--- src/rtl/uart_tx_buffered_pkg.sv ---
// Shared types and line levels for the buffered UART transmitter.
package uart_pkg;

    typedef enum logic [2:0] {IDLE, START, DATA, PARITY, STOP} uartState_t;

    localparam int   DATA_BITS   = 8;
    localparam logic START_LEVEL = 1'b0;
    localparam logic STOP_LEVEL  = 1'b1;
    localparam logic IDLE_LEVEL  = 1'b1;

endpackage

--- src/rtl/uart_tx_buffered_sync_fifo.sv ---
// Single-clock FIFO with registered full/empty and same-cycle read/write.
// Read data is the head entry, valid whenever empty is low.
module sync_fifo #(
    parameter int WIDTH = 8,
    parameter int DEPTH = 16
) (
    input  logic             clk,
    input  logic             rstN,
    input  logic             wrEn,
    input  logic [WIDTH-1:0] wrData,
    input  logic             rdEn,
    output logic [WIDTH-1:0] rdData,
    output logic             full,
    output logic             empty
);
    localparam int AW = $clog2(DEPTH);
    localparam logic [AW:0] CNT_ONE  = (AW+1)'(1);
    localparam logic [AW:0] CNT_FULL = (AW+1)'(DEPTH);

    logic [WIDTH-1:0] mem [DEPTH];
    logic [AW-1:0]    wrPtr, rdPtr;
    logic [AW:0]      count, countNext;
    logic             wrOk, rdOk;

    // A write into a full FIFO still lands when the head leaves in the same cycle.
    assign wrOk   = wrEn && (!full || rdEn);
    assign rdOk   = rdEn && !empty;
    assign rdData = mem[rdPtr];

    always_comb begin
        countNext = count;
        if (wrOk && !rdOk)
            countNext = count + CNT_ONE;
        else if (!wrOk && rdOk)
            countNext = count - CNT_ONE;
    end

    always_ff @(posedge clk or negedge rstN) begin
        if (!rstN) begin
            wrPtr <= '0;
            rdPtr <= '0;
            count <= '0;
            full  <= 1'b0;
            empty <= 1'b1;
        end else begin
            if (wrOk) wrPtr <= wrPtr + AW'(1);
            if (rdOk) rdPtr <= rdPtr + AW'(1);
            count <= countNext;
            full  <= (countNext == CNT_FULL);
            empty <= (countNext == '0);
        end
    end

    always_ff @(posedge clk) begin
        if (wrOk) mem[wrPtr] <= wrData;
    end

endmodule

--- src/rtl/uart_tx_buffered.sv ---
// Buffered 8N1 UART transmitter on the baud clock; define UART_PARITY_EN
// to insert an even-parity bit (8E1).
module uart_tx_buffered
    import uart_pkg::*;
#(
    parameter int DEPTH         = 16,
    parameter int BIT_CYCLES    = 1,
    parameter int CAPTURE_DELAY = 1
) (
    input  logic       clkBaud,
    input  logic       rstN,
    input  logic       init,
    input  logic [7:0] datotx,
    output logic       tx,
    output logic       busy,
    output logic       empty,
    output logic       full,
    output logic       overflow
);
    localparam int CW = $clog2(BIT_CYCLES) + 1;
    localparam logic [CW-1:0] CNT_LAST = CW'(BIT_CYCLES - 1);
    localparam logic [2:0]    BIT_LAST = 3'(DATA_BITS - 1);

    uartState_t           state;
    logic [CW-1:0]        cnt;
    logic [2:0]           bitIdx;
    logic [DATA_BITS-1:0] shift, rdData;
    logic                 wrEn, pop, bitDone, txNext;
`ifdef UART_PARITY_EN
    logic                 parBit;
`endif

    generate
        if (CAPTURE_DELAY == 0) begin : gCapNow
            assign wrEn = init;
        end else begin : gCapDly
            logic initD;
            always_ff @(posedge clkBaud or negedge rstN) begin
                if (!rstN) initD <= 1'b0;
                else       initD <= init;
            end
            assign wrEn = initD;
        end
    endgenerate

    sync_fifo #(.WIDTH(DATA_BITS), .DEPTH(DEPTH)) uFifo (
        .clk    (clkBaud),
        .rstN   (rstN),
        .wrEn   (wrEn),
        .wrData (datotx),
        .rdEn   (pop),
        .rdData (rdData),
        .full   (full),
        .empty  (empty)
    );

    assign bitDone = (cnt == CNT_LAST);
    // Popping in the last stop cycle chains frames with no idle gap.
    assign pop     = !empty && ((state == IDLE) || (state == STOP && bitDone));

    always_ff @(posedge clkBaud or negedge rstN) begin
        if (!rstN)                      overflow <= 1'b0;
        else if (wrEn && full && !pop)  overflow <= 1'b1;
    end

    always_comb begin
        case (state)
            IDLE:    txNext = IDLE_LEVEL;
            START:   txNext = START_LEVEL;
            DATA:    txNext = shift[0];
`ifdef UART_PARITY_EN
            PARITY:  txNext = parBit;
`endif
            default: txNext = STOP_LEVEL;
        endcase
    end

    // tx/busy follow the state one cycle later, so the line never sees decode glitches.
    always_ff @(posedge clkBaud or negedge rstN) begin
        if (!rstN) begin
            state  <= IDLE;
            cnt    <= '0;
            bitIdx <= '0;
            shift  <= '0;
            tx     <= IDLE_LEVEL;
            busy   <= 1'b0;
`ifdef UART_PARITY_EN
            parBit <= 1'b0;
`endif
        end else begin
            tx   <= txNext;
            busy <= (state != IDLE);
            case (state)
                IDLE: begin
                    cnt <= '0;
                    if (pop) begin
                        shift <= rdData;
`ifdef UART_PARITY_EN
                        parBit <= ^rdData;
`endif
                        state <= START;
                    end
                end
                START: begin
                    if (bitDone) begin
                        cnt    <= '0;
                        bitIdx <= '0;
                        state  <= DATA;
                    end else cnt <= cnt + CW'(1);
                end
                DATA: begin
                    if (bitDone) begin
                        cnt    <= '0;
                        shift  <= {1'b0, shift[DATA_BITS-1:1]};
                        bitIdx <= bitIdx + 3'd1;
                        if (bitIdx == BIT_LAST) begin
`ifdef UART_PARITY_EN
                            state <= PARITY;
`else
                            state <= STOP;
`endif
                        end
                    end else cnt <= cnt + CW'(1);
                end
`ifdef UART_PARITY_EN
                PARITY: begin
                    if (bitDone) begin
                        cnt   <= '0;
                        state <= STOP;
                    end else cnt <= cnt + CW'(1);
                end
`endif
                STOP: begin
                    if (bitDone) begin
                        cnt <= '0;
                        if (pop) begin
                            shift <= rdData;
`ifdef UART_PARITY_EN
                            parBit <= ^rdData;
`endif
                            state <= START;
                        end else state <= IDLE;
                    end else cnt <= cnt + CW'(1);
                end
                default: state <= IDLE;
            endcase
        end
    end

endmodule

--- config.mk ---
export PLATFORM = ihp-sg13g2
export DESIGN_NAME = uart_tx_buffered
export DESIGN_NICKNAME = d
export VERILOG_FILES = /design/src/rtl/uart_tx_buffered_pkg.sv /design/src/rtl/uart_tx_buffered_sync_fifo.sv /design/src/rtl/uart_tx_buffered.sv
export SDC_FILE = /design/constraint.sdc
export NUM_CORES = 1
export LEC_CHECK = 0
export BUFFER_PORTS_ARGS = -buffer_cell sg13g2_buf_2
export CORE_MARGIN = 24
export CORE_UTILIZATION = 27
export CTS_BUF_LIST = sg13g2_buf_4 sg13g2_buf_8
export DETAILED_ROUTE_END_ITERATION = 6
export SYNTH_ARGS = -nofsm -noshare
export SYNTH_HDL_FRONTEND = slang
export SYNTH_HIERARCHICAL = 1
export SYNTH_SLANG_ARGS = --single-unit
export TNS_END_PERCENT = 5
--- constraint.sdc ---
create_clock -name clkBaud -period 1.5 [get_ports clkBaud]
set_input_delay 0.15 -clock clkBaud [delete_from_list [all_inputs] [get_ports clkBaud]]
set_output_delay 0.15 -clock clkBaud [all_outputs]
set_load 0.01 [all_outputs]
==> flow_metrics.env <==
export IMPL_path_clk_slew_ps=30
export IMPL_multi_input_area_mm2=0.00522
export IMPL_grt_pass1_wl_mm=35.3
export IMPL_diodes=0
export IMPL_violations="max-fanout violations"
export IMPL_grt_usage=0.0407
export IMPL_layout_commonest_cell="dfrbpq_1"
export IMPL_syn_avg_cell_area_um2=24.3
export IMPL_synth_top_area_frac=0.572
export IMPL_numCtsBuffers=49
export IMPL_yosys_warnings=4
export IMPL_finalSetupViolCount=0
export IMPL_max_freq_mhz=724
export IMPL_critPathLaunchType="flop"
export IMPL_layout_setup_ws_ps=118
export IMPL_end_kind="flop"
export IMPL_antenna_found_initial=0
export IMPL_place_gp_congestion=0.458
export IMPL_status="finished with violations"
export IMPL_drive_gt1_frac=0.129
export IMPL_finalCritPeriodShare=0.921
export IMPL_fin_tns_setup_ps=0
export IMPL_vias_per_cell=5.90
export IMPL_irDropWorstVdd_mv=13.7
export IMPL_worst_endpoint_required_ps=1680
export IMPL_grt_max_degree=17
export IMPL_area_growth_pct=17.2
export IMPL_power_mw=18.0
export IMPL_rsz0062_at_grt="yes"
export IMPL_metal3_usage=0.0696
export IMPL_h_tree_depth=5
export IMPL_post_layout_nonfiller_instances=770
export IMPL_grt_overflow_total=0
export IMPL_relSlewSlack=0.872
export IMPL_tightest_slew_ps=320
export IMPL_synthCells=568
export IMPL_die_y_um=274
export IMPL_critPathKind="reg2reg"
export IMPL_clkSinkCount=161
export IMPL_cts_root_buf="buf_8"
export IMPL_path_buf_inv=3
export IMPL_yosysUniqueCellTypes=34
export IMPL_slowest_stage="or2_1"
export IMPL_yosys_top_cells_area="dfrbpq_1 (57%), mux2_1 (17%), mux4_1 (8.8%)"
export IMPL_cp_depth=9
export IMPL_use_metal2=0.0954
export IMPL_core_mm2=0.0503
export IMPL_wl_per_cell_um=29.8
export IMPL_fin_nets=782
export IMPL_wl_metal3_mm=10.6
export IMPL_grt_pass1_vias=5010
export IMPL_wirelength_mm=22.9
export IMPL_cp_arrival_ps=1560
export IMPL_max_cap_violations=0
export IMPL_utilization=0.321
export IMPL_cp_max_fo=8
export IMPL_min_period_ps=1380
export IMPL_syn_cell_area_mm2=0.0138
export IMPL_drt_pass1_iterations=4
export IMPL_ios=16
export IMPL_hold_class="in2async"
export IMPL_register_area_mm2=0.00789
export IMPL_route_detailed_drc=0
export IMPL_slew_viol_final=0
export IMPL_synth_ff_type="dfrbpq_1"
export IMPL_core_rowCount=59
export IMPL_crit_family="simple AND/OR/NAND/NOR gates"
export IMPL_vias=4544
export IMPL_wl_metal4_um=392
export IMPL_start_util=0.274
export IMPL_die_width_um=274
export IMPL_place_ws_ps=54.0
export IMPL_metal2_length_mm=11.9
export IMPL_ys_seq_area_frac=0.572
export IMPL_clock_latency_ps=300
export IMPL_finClkSkew_ps=12.0
export IMPL_taps=0
export IMPL_dieArea_mm2=0.0751
export IMPL_cp_slowest_stage_delay_ps=260
export IMPL_postRouteAntennaNets=0
export IMPL_r2r_cells=9
export IMPL_powerDensity_mw_per_mm2=1110
export IMPL_synth_top_area_cell="dfrbpq_1"
export IMPL_nFillCells=3172
export IMPL_top_usage_layer="Metal2"
export IMPL_final_cell_mix="dfrbpq_1 (160), mux2_1 (130), tiehi (128)"
export IMPL_p_leak_nw=2240
export IMPL_ys_ff_latch=161
export IMPL_cts_tree="done"
export IMPL_grt_util_metal4=0
export IMPL_clk_path_buf_depth=3
export IMPL_dp_cells=719
export IMPL_first_iter_violations=140
export IMPL_place_hpwl_mm=16.2
export IMPL_io_buffers=15
export IMPL_drv_fanout=1
export IMPL_path_cells="inv_1 > nand2b_2 > inv_4 > nand2b_1 > and2_2 > buf_1 > nand2_1 > or2_1 > mux2_1"
export IMPL_hold_violations=0
path summary, 6_finish.rpt:
path	end	startpoint	slack (ps)
min in group clkBaud	uFifo/mem[8][4]	datotx[4]	60
hold reg to reg	overflow	overflow	290
setup reg to reg	uFifo/mem[9][2]	uFifo/empty	120
max in group asynchronous	uFifo/wrPtr[2]	rstN	1140
setup / recovery	uFifo/mem[9][2]	uFifo/empty	120
hold / removal	state[0]	rstN	60
stage by stage:
step | hold slack (ps) | cell area (µm²)
floorplan | 182 | 14700
global placement | 248 | 14900
detailed placement | 248 | 14900
CTS | 47.2 | 16100
global route | 16.3 | 16200
finish | 58.9 | 16200
Yosys cell counts, types with 10 or more instances:
library cell and number:
a21oi_1 11, a22oi_1 28, buf_1 33, buf_2 18, dfrbpq_1 161, inv_1 16
mux2_1 130, mux4_1 32, nand2_1 28, nand3_1 10, nor2_1 13, nor2b_1 10
xnor2_1 10
per-layer routing:
layer / share of wire / vias up
Metal5: 0 / -
Metal4: 0.017 / 0
Metal3: 0.46 / 50
Metal2: 0.52 / 2032
Metal1: - / 2462
flip-flops by register name, indices dropped and copies added (netlist names):
| signal | flops |
|---|---|
| tx | 1 |
| uFifo/empty | 1 |
| gCapDly.initD | 1 |
| shift | 8 |
| busy | 1 |
| uFifo/wrPtr | 4 |
| uFifo/count | 5 |
| uFifo/full | 1 |
| overflow | 1 |
| bitIdx | 3 |
| uFifo/mem | 128 |
| state | 3 |
| uFifo/rdPtr | 4 |
logic make-up (layout without fill, tap and decap cells):
logic type	Yosys count	after routing	synth area share
xor gates and xnor gates	14	14	0.0147
and+or+nand+nor	100	100	0.0644
muxes	162	162	0.260
other	1	128	0.000526
DFF	161	161	0.572
AOI/OAI and AO/OA	52	52	0.0391
buffers and inverters	78	153	0.0495
worst reg2reg max path: cells and delay by family, from the launching register on:
family                 cells  stage delay (ps)
buffers and inverters      3              190
DFF                        1              180
and+or+nand+nor            5              700
muxes                      1              190
power breakdown:
part | switching (mW) | internal [mW]
Sequential | 0.862 | 8.69
Clock | 1.26 | 2.39
Combinational | 1.96 | 2.81
Total | 4.08 | 13.9
layout make-up:
type / count / area share
flip-flops and latches: 161 / 0.488
repair buffers: 86 / 0.0531
inverters: 17 / 0.00607
tie cells: 128 / 0.0575
multi-input cells: 328 / 0.323
clock buffers: 49 / 0.0716
clock inverters: 1 / 0.000337
repair_timing:
item | in CTS | in global routing
hold buffers | 1 | 0
gates resized for setup | 0 | 9
endpoints found under the setup margin | 0 | 91
endpoints found under the hold margin | 1 | 0
setup buffers | 0 | 0
Power figures use the tool's default switching activity.
